$ cat src/rtl/pwm_btn_conditioner.sv
// Button front end for the PWM duty controller: synchronise, debounce, and auto-repeat
// two raw buttons into mutually exclusive single-cycle duty step pulses.
`timescale 1ns/1ps
module pwm_btn_conditioner #(
  parameter int unsigned DBNC_CNT_MAX = 1000,
  parameter int unsigned RPT_DELAY    = 50_000_000,
  parameter int unsigned RPT_PERIOD   = 10_000_000,
  parameter int unsigned SYNC_STAGES  = 2
) (
  input  logic clk,
  input  logic rst,
  input  logic btn_up,
  input  logic btn_dn,
  output logic incr_duty,
  output logic decr_duty,
  output logic up_level,
  output logic dn_level,
  output logic locked
);

  localparam int unsigned DBNC_W  = $clog2(DBNC_CNT_MAX) + 1;
  localparam int unsigned RPT_MAX = (RPT_DELAY > RPT_PERIOD) ? RPT_DELAY : RPT_PERIOD;
  localparam int unsigned RPT_W   = $clog2(RPT_MAX) + 1;

  localparam logic [DBNC_W-1:0] DBNC_LAST   = DBNC_W'(DBNC_CNT_MAX - 1);
  localparam logic [RPT_W-1:0]  DELAY_LAST  = RPT_W'(RPT_DELAY - 1);
  localparam logic [RPT_W-1:0]  PERIOD_LAST = RPT_W'(RPT_PERIOD - 1);
  localparam logic              RPT_EN      = (RPT_DELAY != 0);

  typedef enum logic [2:0] {IDLE, HOLD_UP, RPT_UP, HOLD_DN, RPT_DN, LOCK} state_t;

  logic [SYNC_STAGES-1:0] sync_up, sync_dn;
  logic [1:0]             s_btn, lvl, lvl_d;
  logic [DBNC_W-1:0]      dbnc_cnt [2];
  logic [RPT_W-1:0]       rpt_cnt;
  logic                   rise_up, rise_dn;
  state_t                 state;

  // Multi-flop synchronisers; index 0 is the up channel, 1 the down channel
  always_ff @(posedge clk or negedge rst) begin
    if (!rst) begin
      sync_up <= '0;
      sync_dn <= '0;
    end else begin
      sync_up <= {sync_up[SYNC_STAGES-2:0], btn_up};
      sync_dn <= {sync_dn[SYNC_STAGES-2:0], btn_dn};
    end
  end

  assign s_btn = {sync_dn[SYNC_STAGES-1], sync_up[SYNC_STAGES-1]};

  // Level only follows the synchronised input after DBNC_CNT_MAX consecutive differing cycles
  always_ff @(posedge clk or negedge rst) begin
    if (!rst) begin
      lvl   <= '0;
      lvl_d <= '0;
      for (int i = 0; i < 2; i++) dbnc_cnt[i] <= '0;
    end else begin
      lvl_d <= lvl;
      for (int i = 0; i < 2; i++) begin
        if (s_btn[i] == lvl[i]) begin
          dbnc_cnt[i] <= '0;
        end else if (dbnc_cnt[i] == DBNC_LAST) begin
          lvl[i]      <= s_btn[i];
          dbnc_cnt[i] <= '0;
        end else begin
          dbnc_cnt[i] <= dbnc_cnt[i] + DBNC_W'(1);
        end
      end
    end
  end

  assign up_level = lvl[0];
  assign dn_level = lvl[1];
  assign rise_up  = lvl[0] & ~lvl_d[0];
  assign rise_dn  = lvl[1] & ~lvl_d[1];

  // Press/hold/repeat controller; a both-held conflict parks in LOCK until both are released
  always_ff @(posedge clk or negedge rst) begin
    if (!rst) begin
      state     <= IDLE;
      rpt_cnt   <= '0;
      incr_duty <= 1'b0;
      decr_duty <= 1'b0;
      locked    <= 1'b0;
    end else begin
      incr_duty <= 1'b0;
      decr_duty <= 1'b0;
      case (state)
        IDLE: begin
          rpt_cnt <= '0;
          if (lvl[0] && lvl[1]) begin
            state  <= LOCK;
            locked <= 1'b1;
          end else if (rise_up && !lvl[1]) begin
            state     <= HOLD_UP;
            incr_duty <= 1'b1;
          end else if (rise_dn && !lvl[0]) begin
            state     <= HOLD_DN;
            decr_duty <= 1'b1;
          end
        end
        HOLD_UP, RPT_UP: begin
          if (!lvl[0]) begin
            state   <= IDLE;
            rpt_cnt <= '0;
          end else if (lvl[1]) begin
            state   <= LOCK;
            locked  <= 1'b1;
            rpt_cnt <= '0;
          end else if (state == HOLD_UP) begin
            if (RPT_EN && rpt_cnt == DELAY_LAST) begin
              state     <= RPT_UP;
              incr_duty <= 1'b1;
              rpt_cnt   <= '0;
            end else if (RPT_EN) begin
              rpt_cnt <= rpt_cnt + RPT_W'(1);
            end
          end else if (rpt_cnt == PERIOD_LAST) begin
            incr_duty <= 1'b1;
            rpt_cnt   <= '0;
          end else begin
            rpt_cnt <= rpt_cnt + RPT_W'(1);
          end
        end
        HOLD_DN, RPT_DN: begin
          if (!lvl[1]) begin
            state   <= IDLE;
            rpt_cnt <= '0;
          end else if (lvl[0]) begin
            state   <= LOCK;
            locked  <= 1'b1;
            rpt_cnt <= '0;
          end else if (state == HOLD_DN) begin
            if (RPT_EN && rpt_cnt == DELAY_LAST) begin
              state     <= RPT_DN;
              decr_duty <= 1'b1;
              rpt_cnt   <= '0;
            end else if (RPT_EN) begin
              rpt_cnt <= rpt_cnt + RPT_W'(1);
            end
          end else if (rpt_cnt == PERIOD_LAST) begin
            decr_duty <= 1'b1;
            rpt_cnt   <= '0;
          end else begin
            rpt_cnt <= rpt_cnt + RPT_W'(1);
          end
        end
        LOCK: begin
          rpt_cnt <= '0;
          if (!lvl[0] && !lvl[1]) begin
            state  <= IDLE;
            locked <= 1'b0;
          end
        end
        default: begin
          state   <= IDLE;
          rpt_cnt <= '0;
          locked  <= 1'b0;
        end
      endcase
    end
  end

endmodule

$ cat config.mk
export PLATFORM = ihp-sg13g2
export DESIGN_NAME = pwm_btn_conditioner
export DESIGN_NICKNAME = d
export VERILOG_FILES = /design/src/rtl/pwm_btn_conditioner.sv
export SDC_FILE = /design/constraint.sdc
export NUM_CORES = 1
export LEC_CHECK = 0
export ABC_AREA = 1
export BUFFER_PORTS_ARGS = -buffer_cell sg13g2_buf_1
export CAP_MARGIN = 20
export CORE_UTILIZATION = 45
export DETAILED_ROUTE_END_ITERATION = 10
export HOLD_SLACK_MARGIN = 0.05
export PLACE_DENSITY = 0.72
export RECOVER_POWER = 25
export SLEW_MARGIN = 30
export SYNTH_ARGS = -nofsm -noshare
export SYNTH_HDL_FRONTEND = slang
export SYNTH_SLANG_ARGS = --single-unit
$ cat constraint.sdc
create_clock -name clk -period 1.85 [get_ports clk]
set_input_delay 0.0925 -clock clk [delete_from_list [all_inputs] [get_ports clk]]
set_output_delay 0.0925 -clock clk [all_outputs]
set_load 0.05 [all_outputs]
Word-level counts from Yosys, hierarchy flattened
Cells that the tools add are included.
- add/sub/neg operators: 3
- multiplexer cells: 48
- reduce and logical (&&, ||, !) cells: 13
- equality and inequality tests: 22
- bitwise operators: 6
- operator list (kind ; number):
    2-to-1 mux 27 bit ; 8
    one-hot mux 27 bit (2 select lines) ; 1
    2-to-1 mux 11 bit ; 4
    2-to-1 mux 3 bit ; 12
    adder 27 x 1 -> 27 bit, second input constant ; 1
    == test 27 x 24 -> 1 bit, second input constant ; 1
    == test 27 x 26 -> 1 bit, second input constant ; 1
    adder 11 x 1 -> 11 bit, second input constant ; 2
    == test 11 x 10 -> 1 bit, second input constant ; 2
    inequality test 4 bit, second input constant ; 5
    2-to-1 mux 1 bit ; 19
    inequality test 2 bit, second input constant ; 6
    one-hot mux 3 bit (4 select lines) ; 1
    AND reduction 6 bit ; 2
    == test 3 x 2 -> 1 bit, second input constant ; 2
    == test 3 bit, second input constant ; 2
    logical AND 1 bit ; 4
    inverter 1 bit ; 4
    one-hot mux 1 bit (2 select lines) ; 2
    one-hot mux 1 bit (4 select lines) ; 1
    AND reduction 2 bit ; 2
    OR reduction 2 bit ; 2
    == test 3 x 1 -> 1 bit, second input constant ; 1
    logical NOT 3 bit ; 1
    3 further kinds ; 6
- bits of input ports: 4
- word-level logic and storage cells: 104
- flip-flop bits (word level): 63
- output and inout port bits: 5

Depth between registers and ports, before layout
Gate-level depths: netlist of the first run.
- depth after elaboration: 7
- depth in mapped cells: 13
- depth with buffers taken out: 13

Worst setup path after synthesis of the first run
Ideal clock, no wire load.
- path type: register -> register
- start: register rpt_cnt[0]
- end: register rpt_cnt[22]
- stages on the path, launching flop included: 11
- setup slack: 0.270 ns
- arrival: 1.461 ns
- library setup time: 0.119 ns
- path through: dfrbpq_1 > nand3_1 > nor3_2 > nand4_1 > nor3_2 > nand4_1 > nor3_2 > inv_2 > nor2_2 > a21oi_2 > nor2_2
- cells in the longest elaborated chain, start to end: 6
- elaborated cells between the ends (all ways): 12
- classes of those cells: add/sub: 1; eq/ne: 2; mux: 9
- ends and longest elaborated chain (what ; line ; source):
    start, declared ; 35 ; logic [RPT_W-1:0] rpt_cnt;
    start signal, assigned ; 117 ; rpt_cnt <= rpt_cnt + RPT_W'(1);
    start signal, assigned ; 123 ; rpt_cnt <= rpt_cnt + RPT_W'(1);
    start signal, assigned ; 140 ; rpt_cnt <= rpt_cnt + RPT_W'(1);
    adder 27 x 1 -> 27 bit, or another cell as far along ; n/a ;
    2-to-1 mux 27 bit (on tied branches) ; n/a ;
    2-to-1 mux 27 bit (on tied branches) ; 134, 111 ;
    2-to-1 mux 27 bit (on tied branches) ; 130, 107 ;
    2-to-1 mux 27 bit (on tied branches) ; 127, 104 ;
    one-hot mux 27 bit (2 select lines) * ; 89 ; case (state)
Mark *: on every way between the ends. The rest lies on a longest branch, timed or not.
A chain may end at the register's enable or synchronous reset.

Worst setup path in the final report of the first run
Same ends and word-level chain as after synthesis.

==> implementation parameters, run 1 <==
Parameter                              Value

Status
  Status    finished with violations
  Violations in the final reports    fanout limit

Clock tree
  Num Clock Sinks    63
  Maximum buffer depth of the clock tree    2
  Worst-skew pair later-pin latency    0.33 ns
  CTS tree    built
  Clock-pin slew of the registers on the worst-case setup and hold paths    0.03 ns
  Clk root buf    buf_4
  Depth of the CTS H-tree    4
  Number of buffers added by the clock tree synthesis step    17

Synth
  Combined area of all synthesized cells    5500 µm²
  Proportion of netlist area held by the largest area contributor    0.561
  Synthesized area per cell    15.3 µm²
  Yosys synthesis warning count    1
  Compound-gate portion of the synthesized area    0.0518
  Top cell type by total area after synthesis    dfrbpq_1
  Yosys cell types    24
  Leading cell types by total area after synthesis    dfrbpq_1 (56%), nor2_1 (8.6%), nor3_1 (8.1%)
  Fraction of the mapped netlist area in simple logic gates    0.305
  Combinational family with the most area after synthesis    simple AND/OR/NAND/NOR gates
  Synthesized netlist cell count    360
  Portion of netlist area occupied by mux cells    0.00660
  Yosys reg bits    63
  Synthesized-area fraction occupied by xor and xnor cells    0.0132
  Syn nets    364
  Primary flip-flop cell chosen by synthesis mapping    dfrbpq_1
  Share of synthesized area occupied by flip-flops and latches    0.561

Floorplanning
  Die area    21200 µm²
  I/O pin cnt    9
  Die extent in y    146 µm
  Count of inserted tapcells    0
  Floorplan core area    11600 µm²
  Site Rows    28
  Initial core utilization    0.473
  Die X-Extent    146 µm

Cells and area
  Layout cell share with drive strength beyond 1    0.0709
  Post-route cell area    6160 µm²
  Sequential cell area    3090 µm²
  Ant. Diodes    0
  Area added between synthesis and finish    12.0%
  Net count, final    414
  Final instance count without filler cells    409
  Number of inserted filler cells in the final layout    653
  Total area of multi-input combinational cells    2080 µm²

Drt
  Via density per instance    6.05
  Routed length on Metal3    3390 µm
  Remaining DRCs    0
  Remaining antenna violation count after routing    0
  Length of routed wiring on Metal2    4190 µm
  Max layer used    Metal4
  Metal4 routed WL    252 µm
  Initial DRC count    160
  Total via count after detailed routing    2476
  Iteration count of the initial detailed-routing pass    4
  Avg WL per Cell    19.2 µm
  Total wire length    7840 µm

Placed design
  Final GP Congestion    0.472
  Half-perimeter wire length after detailed placement    6000 µm
  Number of buffer cells added on primary ports    8
  Minimum setup slack after placement    0.157 ns
  Number of cells in the design after placement    382
  Cell area reported after detailed placement    5660 µm²

Setup path
  Crit path capture type    register
  Endpoint arrival time on the critical path    1.92 ns
  WP data required    2.06 ns
  Category of the critical setup timing path    reg2reg
  Startpoint type of the worst setup path    register
  Max Fanout on Critical Path    4

STA
  Setup-violating endpoint count in the final report    0
  Final Hold Vio Count    0
  Total negative slack for setup checks    0 ns
  Pins Over Slew Limit    0
  Share of the cycle needed by the critical path after routing    0.924
  Final worst clock skew    0.00472 ns
  Pins over their fanout limit    1
  Worst-margin pin slew    0.240 ns
  Worst rel slew slack    0.904
  Min setup slack post-route    0.141 ns
  Fin Hold WS    0.193 ns
  Fmax    0.585 GHz
  Final worst path period need    1.71 ns

Power and ir drop
  Power density cells    472 nW/µm²
  Worst-case vdd ir drop    6.90 mV
  Leakage power figure    0.368 µW

Global route
  Vias in the first global route    2427
  Pin count of the biggest net entering global routing    17
  GRT Total Usage    0.0557
  Total global routing overflow    0
  Antenna violations before repair    0
  Wire length of the first global-routing pass    13800 µm

Job
  Max cap viols    0

Min path
  Path class of the lowest-slack min-delay path    reg2reg
cell usage in the layout (no fill, tap or decap), drive strengths merged:
cell | netlist | final
dlygate4sd3 | 0 | 3
and2 | 1 | 1
nand2 | 41 | 41
and3 | 1 | 1
buf | 2 | 47
nor2b | 5 | 5
nand3 | 11 | 11
dfrbpq | 63 | 63
inv | 60 | 61
a21oi | 18 | 18
xor2 | 2 | 2
nand4 | 11 | 11
nand2b | 2 | 2
o21ai | 10 | 10
nor2 | 67 | 67
xnor2 | 3 | 3
nand3b | 1 | 1
a21o | 2 | 2
nor4 | 4 | 4
mux2 | 2 | 2
nor3 | 54 | 54
metrics by stage:
stage                     power, µW  utilization
after floorplan                1880            -
after global placement         1910        0.487
after detailed placement       1910        0.487
after CTS                      2930        0.525
after global routing           2990        0.529
final                          2910        0.529
cell usage after synthesis (2+ instances only):
cell type	instances
nor2b_1	5
nor2_1	65
nor3_1	49
dfrbpq_1	63
nand4_1	11
nand2b_1	2
buf_1	2
xor2_1	2
nand3_1	11
nor4_1	4
nor3_2	5
xnor2_1	3
nor2_2	2
o21ai_1	10
inv_1	59
a21o_1	2
a21oi_1	17
nand2_1	41
mux2_1	2
where the power goes:
| group | internal (µW) | switching (µW) |
|---|---|---|
| Combinational | 12.0 | 26.6 |
| Sequential | 1850 | 4.02 |
| Clock | 651 | 362 |
layer usage:
| metal | vias to the layer above | GRT usage |
|---|---|---|
| Metal5 | - | 0 |
| Metal4 | 0 | 0 |
| Metal2 | 1087 | 0.142 |
| Metal3 | 67 | 0.0876 |
| Metal1 | 1322 | - |
critical path, stage by stage, from the launching register on:
cell and delay [ns]:
dfrbpq_1 0.20, nand3_1 0.15, nor3_2 0.17, nand4_1 0.22, nor3_2 0.11, nand4_1 0.21
nor3_2 0.20, inv_2 0.07, nor2_2 0.10, a21oi_2 0.09, nor2_2 0.06
sequential cells by signal, summed over array words and instances (netlist names):
signal     cells
rpt_cnt       27
dbnc_cnt      22
state          3
lvl            2
lvl_d          2
sync_dn        2
sync_up        2
decr_duty      1
incr_duty      1
locked         1
final cells by class:
cell class              instances  share of cell area
inverters                      60              0.0536
multi-input cells             235               0.337
repair buffers                 33              0.0436
flip-flops and latches         63               0.501
clock inverters                 1            0.000884
clock buffers                  17              0.0636
worst paths after layout:
check	from	endpoint	slack, ns	cells past startpoint
hold / removal	sync_dn[0]	sync_dn[1]	0.19	0
setup reg to reg	rpt_cnt[0]	rpt_cnt[22]	0.14	10
max in group asynchronous	rst	rpt_cnt[12]	0.93	4
hold reg to reg	sync_dn[0]	sync_dn[1]	0.19	0
min in group asynchronous	rst	dbnc_cnt[6]	0.39	2
setup / recovery	rpt_cnt[0]	rpt_cnt[22]	0.14	10
kinds of logic after synthesis:
kind of cell / after synthesis
AND/OR/NAND/NOR: 198
flip-flops: 63
buffers and inverters: 62
AO/OA/AOI/OAI: 30
XOR/XNOR: 5
multiplexers: 2
what timing repair did:
action,4_1_cts,5_1_grt
gates resized for setup,0,2
hold buffers,3,0
endpoints found under the hold margin,6,0
endpoints found under the setup margin,0,11
setup buffers,0,6
No activity file was read; power rests on OpenSTA's default activity.
==> inputs of run 2 (changes only) <==
Settings changed: CORE_ASPECT_RATIO set to 2.
==> implementation parameters, run 2 (synthesized netlist as in run 1, its figures left out) <==
Parameter                              Value

Floorplanning
  Die area    21700 µm²
  Initial core utilization    0.468
  Floorplan core area    11800 µm²
  Count of inserted tapcells    0
  Site Rows    40
  I/O pin cnt    9
  Die extent in y    191 µm
  Die X-Extent    113 µm

Setup path
  Critical path cell sequence    nand3_1 -> nor3_2 -> inv_1 -> nor2_1 -> inv_1 -> nor2_1 -> nand4_1 -> nor2_1 -> inv_1 -> a21oi_1 -> buf_1 -> a21oi_1
  Category of the critical setup timing path    reg2reg
  Master of the slowest instance on the critical path    dfrbpq_1
  Startpoint type of the worst setup path    register
  Max Fanout on Critical Path    5
  Crit path capture type    register
  Endpoint arrival time on the critical path    1.89 ns
  Peak per-stage delay on the critical path    0.21 ns
  WP data required    2.02 ns

Status
  Status    finished with violations
  Violations in the final reports    fanout limit

STA
  Worst rel slew slack    0.888
  Fmax    0.580 GHz
  Final Hold Vio Count    0
  Worst-margin pin slew    0.281 ns
  Final worst clock skew    0.00547 ns
  Unrepaired setup endpoints after global routing    yes
  Final worst path period need    1.72 ns
  Total negative slack for setup checks    0 ns
  Pins Over Slew Limit    0
  Pins over their fanout limit    1
  Setup-violating endpoint count in the final report    0
  Share of the cycle needed by the critical path after routing    0.932

Cells and area
  Number of flip-flops under the largest register name    27
  Net count, final    407
  Top reg by flops    rpt_cnt
  Area added between synthesis and finish    17.4%
  Most frequent standard cell in the layout excluding fill and tap cells    nor2_1
  Ant. Diodes    0
  Most used cells in the layout excluding fill and tap cells    nor2_1 (64), dfrbpq_1 (63), inv_1 (60), nor3_1 (48), nand2_1 (41)
  Registers with the most flip-flops    rpt_cnt x27, dbnc_cnt x22, state x3
  Layout cell share with drive strength beyond 1    0.0697

Job
  Max cap viols    0

Clock tree
  Clock-pin slew of the registers on the worst-case setup and hold paths    0.03 ns
  Depth of the CTS H-tree    4
  CTS tree    built
  Clk root buf    buf_8
  Num Clock Sinks    63
  Maximum buffer depth of the clock tree    2
  Worst-skew pair later-pin latency    0.29 ns
  Number of buffers added by the clock tree synthesis step    17

Drt
  Remaining DRCs    0
  Total via count after detailed routing    2505
  Initial DRC count    159
  Via density per instance    6.23
  Avg WL per Cell    21.5 µm
  Iteration count of the initial detailed-routing pass    4
  Total wire length    8650 µm
  Remaining antenna violation count after routing    0

Power and ir drop
  Overall power after layout    3650 µW
  Part of the power in the clock network    0.481
  Power density cells    565 nW/µm²
  Worst-case vdd ir drop    7.39 mV
  Switching power total    494 µW
  Internal power contribution    3160 µW
  Proportion of power drawn by combinational gates    0.010
  Switching part of the total    0.135
  Part of the total power dissipated in sequential elements    0.509
  Leakage power figure    0.365 µW

Global route
  GRT Total Usage    0.0611
  Antenna violations before repair    0
  Pin count of the biggest net entering global routing    17
  Wire length of the first global-routing pass    14500 µm
  Vias in the first global route    2391
  Total global routing overflow    0

Placed design
  Half-perimeter wire length after detailed placement    6600 µm
  Number of buffer cells added on primary ports    8
  Final GP Congestion    0.493

Min path
  Path class of the lowest-slack min-delay path    in2async
==> run 2: changes by cell type in the layout (fill, tap and decap cells not counted), sizes merged <==
cell	delta
buf	-6
dlygate4sd3	-1
==> run 2: final cells by class <==
cell class,count,area (µm²)
inverter,60,328
clock buffer,17,749
multi-input combinational,235,2080
fill,653,5300
sequential,63,3090
clock inverter,1,5.44
timing repair buffer,26,207
==> run 2: timing repair <==
action | 4_1_cts | 5_1_grt
gates resized for setup | 0 | 2
hold buffers | 2 | 0
endpoints found under the setup margin | 0 | 8
setup buffers | 0 | 1
endpoints found under the hold margin | 2 | 0
==> run 2: stage by stage <==
stage	instances	instance area [µm²]	hold slack [ns]	util	worst slack, ns
3_5_place_dp	381	5660	0.177	0.481	0.0844
2_1_floorplan	360	5500	0.125	-	0.270
5_1_grt	402	6460	0.155	0.549	-0.00345
3_3_place_gp	381	5660	0.178	0.481	0.149
6_report	402	6460	0.148	0.549	0.127
4_1_cts	401	6440	0.158	0.548	0.0636
==> run 2: path summary, 6_finish.rpt <==
| kind | start | to | slack (ns) | cells after the start |
|---|---|---|---|---|
| worst max-delay path | rpt_cnt[0] | rpt_cnt[25] | 0.13 | 12 |
| worst min-delay path | rst | sync_up[1] | 0.15 | 1 |
| worst max register to register | rpt_cnt[0] | rpt_cnt[25] | 0.13 | 12 |
| worst min register to register | sync_dn[0] | sync_dn[1] | 0.19 | 0 |
| max in group asynchronous | rst | rpt_cnt[14] | 1.20 | 3 |
| min in group clk | sync_dn[0] | sync_dn[1] | 0.19 | 0 |
==> run 2: power groups by stage <==
stage               Combinational (µW)  Clock [µW]  Sequential (µW)
finish                            37.3        1750             1860
global route                      42.2        1840             1860
CTS                               38.1        1790             1860
detailed placement                35.3           0             1870
global placement                  34.7           0             1870
floorplan                         10.1           0             1870
==> run 2: routing by layer <==
metal,track usage,up-vias,routed length [µm]
Metal1,-,1315,-
Metal2,0.168,1109,5120
Metal3,0.0773,79,2860
Metal4,0.00925,2,660
Metal5,0,-,2
==> run 2: worst max-delay path, delay by kind of cell, from the launching register on <==
kind,cells,cell delay (ns)
flip-flops,1,0.21
buffers and inverters,4,0.35
AO/OA/AOI/OAI,2,0.19
AND/OR/NAND/NOR,6,0.86
==> inputs of run 3 (changes only) <==
Clock period 1.85 ns to 1.95 ns, I/O delays scaled along.
==> implementation parameters, run 3 (synthesized netlist as in run 1, its figures left out) <==
Parameter                              Value

Status
  Status    finished with violations
  Violations in the final reports    fanout limit

Setup path
  Reg-to-reg setup timing slack    0.23 ns
  Crit path capture type    register
  Crit path from    rpt_cnt[0]
  Startpoint type of the worst setup path    register
  Endpoint arrival time on the critical path    1.89 ns
  WP data required    2.12 ns
  Max Fanout on Critical Path    5
  Reg-to-Reg Start    rpt_cnt[0]
  Master of the slowest instance on the critical path    dfrbpq_1
  Category of the critical setup timing path    reg2reg
  Peak per-stage delay on the critical path    0.20 ns
  Critical path cell sequence    nand3_1 -> nor3_2 -> nand4_1 -> buf_2 -> buf_1 -> nor3_1 -> nand4_1 -> nor3_1 -> nand3_1 -> nand2b_1 -> nand2_1 -> nor2_1
  RR Endpoint    rpt_cnt[26]
  Length in cells of the worst reg-to-reg path    12

Global route
  Antenna violations before repair    0
  Wire length of the first global-routing pass    14300 µm
  Pin count of the biggest net entering global routing    17
  GRT Total Usage    0.0605
  Vias in the first global route    2390
  Total global routing overflow    0

Drt
  Total wire length    8570 µm
  Initial DRC count    183
  Via density per instance    6.12
  Iteration count of the initial detailed-routing pass    4
  Avg WL per Cell    21.2 µm
  Remaining antenna violation count after routing    0
  Remaining DRCs    0
  Total via count after detailed routing    2471

Placed design
  Half-perimeter wire length after detailed placement    6630 µm
  Minimum setup slack after placement    0.121 ns
  Final GP Congestion    0.467
  Number of buffer cells added on primary ports    8

Min path
  Path class of the lowest-slack min-delay path    in2async

Power and ir drop
  Switching power total    466 µW
  Worst-case vdd ir drop    6.50 mV
  Part of the power in the clock network    0.480
  Proportion of power drawn by combinational gates    0.010
  Overall power after layout    3460 µW
  Internal power contribution    3000 µW
  Power density cells    534 nW/µm²
  Switching part of the total    0.135
  Part of the total power dissipated in sequential elements    0.510
  Leakage power figure    0.369 µW

STA
  Final worst clock skew    0.00781 ns
  Fmax    0.581 GHz
  Final worst path period need    1.72 ns
  Unrepaired setup endpoints after global routing    no
  Total negative slack for setup checks    0 ns
  Pins over their fanout limit    1
  Worst rel slew slack    0.854
  Share of the cycle needed by the critical path after routing    0.882
  Pins Over Slew Limit    0
  Final Hold Vio Count    0
  Fin Hold WS    0.109 ns
  Setup-violating endpoint count in the final report    0
  Min setup slack post-route    0.230 ns
  Worst-margin pin slew    0.365 ns

Floorplanning
  Site Rows    40
  Die extent in y    191 µm
  I/O pin cnt    9
  Die area    21700 µm²
  Count of inserted tapcells    0
  Initial core utilization    0.468
  Floorplan core area    11800 µm²
  Die X-Extent    113 µm

Job
  Max cap viols    0

Clock tree
  Num Clock Sinks    63
  Number of buffers added by the clock tree synthesis step    17
  CTS tree    built
  Clk root buf    buf_8
  Worst-skew pair later-pin latency    0.29 ns
  Clock-pin slew of the registers on the worst-case setup and hold paths    0.03 ns
  Depth of the CTS H-tree    4
  Maximum buffer depth of the clock tree    2

Cells and area
  Registers with the most flip-flops    rpt_cnt x27, dbnc_cnt x22, state x3
  Most frequent standard cell in the layout excluding fill and tap cells    nor2_1
  Most used cells in the layout excluding fill and tap cells    nor2_1 (65), dfrbpq_1 (63), inv_1 (60), nor3_1 (48), nand2_1 (41)
  Layout cell share with drive strength beyond 1    0.0718
  Top reg by flops    rpt_cnt
  Net count, final    409
  Ant. Diodes    0
  Area added between synthesis and finish    17.7%
  Number of flip-flops under the largest register name    27
[run 3: cell types whose count changed in the layout (fill, tap and decap cells not counted)]
| cell | delta |
|---|---|
| a21oi_1 | -1 |
| a21oi_2 | +1 |
| buf_1 | +1 |
| buf_2 | +1 |
| nor2_1 | +1 |
| nor2_2 | -1 |
[run 3: critical path: cells and delay by family (launching register included)]
family,cells,cell delay [ns]
simple gates,10,1.20
flops,1,0.20
buf+inv,2,0.19
[run 3: power by group through the flow]
stage                     logic, µW  clock network (µW)  registers [µW]
after floorplan                9.55                   0            1780
after global placement         33.0                   0            1780
after detailed placement       34.0                   0            1780
after CTS                      36.4                1700            1760
after global routing           40.7                1740            1760
final                          35.5                1660            1760
[run 3: worst max-delay path by stage]
stage	endpoint	slack [ns]	cells past startpoint
floorplan	rpt_cnt[22]	0.37	10
global placement	rpt_cnt[21]	0.18	11
detailed placement	rpt_cnt[20]	0.12	10
CTS	rpt_cnt[20]	0.12	10
global route	rpt_cnt[15]	0.04	13
finish	rpt_cnt[26]	0.23	12
[run 3: layout make-up]
cell class                      count  area (µm²)
Sequential cell                    63        3090
Timing Repair Buffer               28         223
Clock buffer                       17         749
Inverter                           60         328
Multi-Input combinational cell    235        2080
Clock inverter                      1        5.44
Fill cell                         638        5280
[run 3: stage by stage]
| step | cells | cell area, µm² | util |
|---|---|---|---|
| 2_1_floorplan | 360 | 5500 | - |
| 3_3_place_gp | 380 | 5650 | 0.480 |
| 3_5_place_dp | 380 | 5650 | 0.480 |
| 4_1_cts | 400 | 6430 | 0.547 |
| 5_1_grt | 404 | 6480 | 0.551 |
| 6_report | 404 | 6480 | 0.551 |
[run 3: timing repair]
action	in CTS	in global routing
resized for setup	0	2
hold buffers	2	0
endpoints found under the hold margin	2	0
setup buffers	0	4
endpoints found under the setup margin	0	7
[run 3: layer usage]
| metal | up-vias | track usage | wire length [µm] |
|---|---|---|---|
| Metal3 | 95 | 0.0724 | 2730 |
| Metal4 | 0 | 0.00409 | 722 |
| Metal5 | - | 0 | 0 |
| Metal1 | 1311 | - | - |
| Metal2 | 1065 | 0.177 | 5120 |
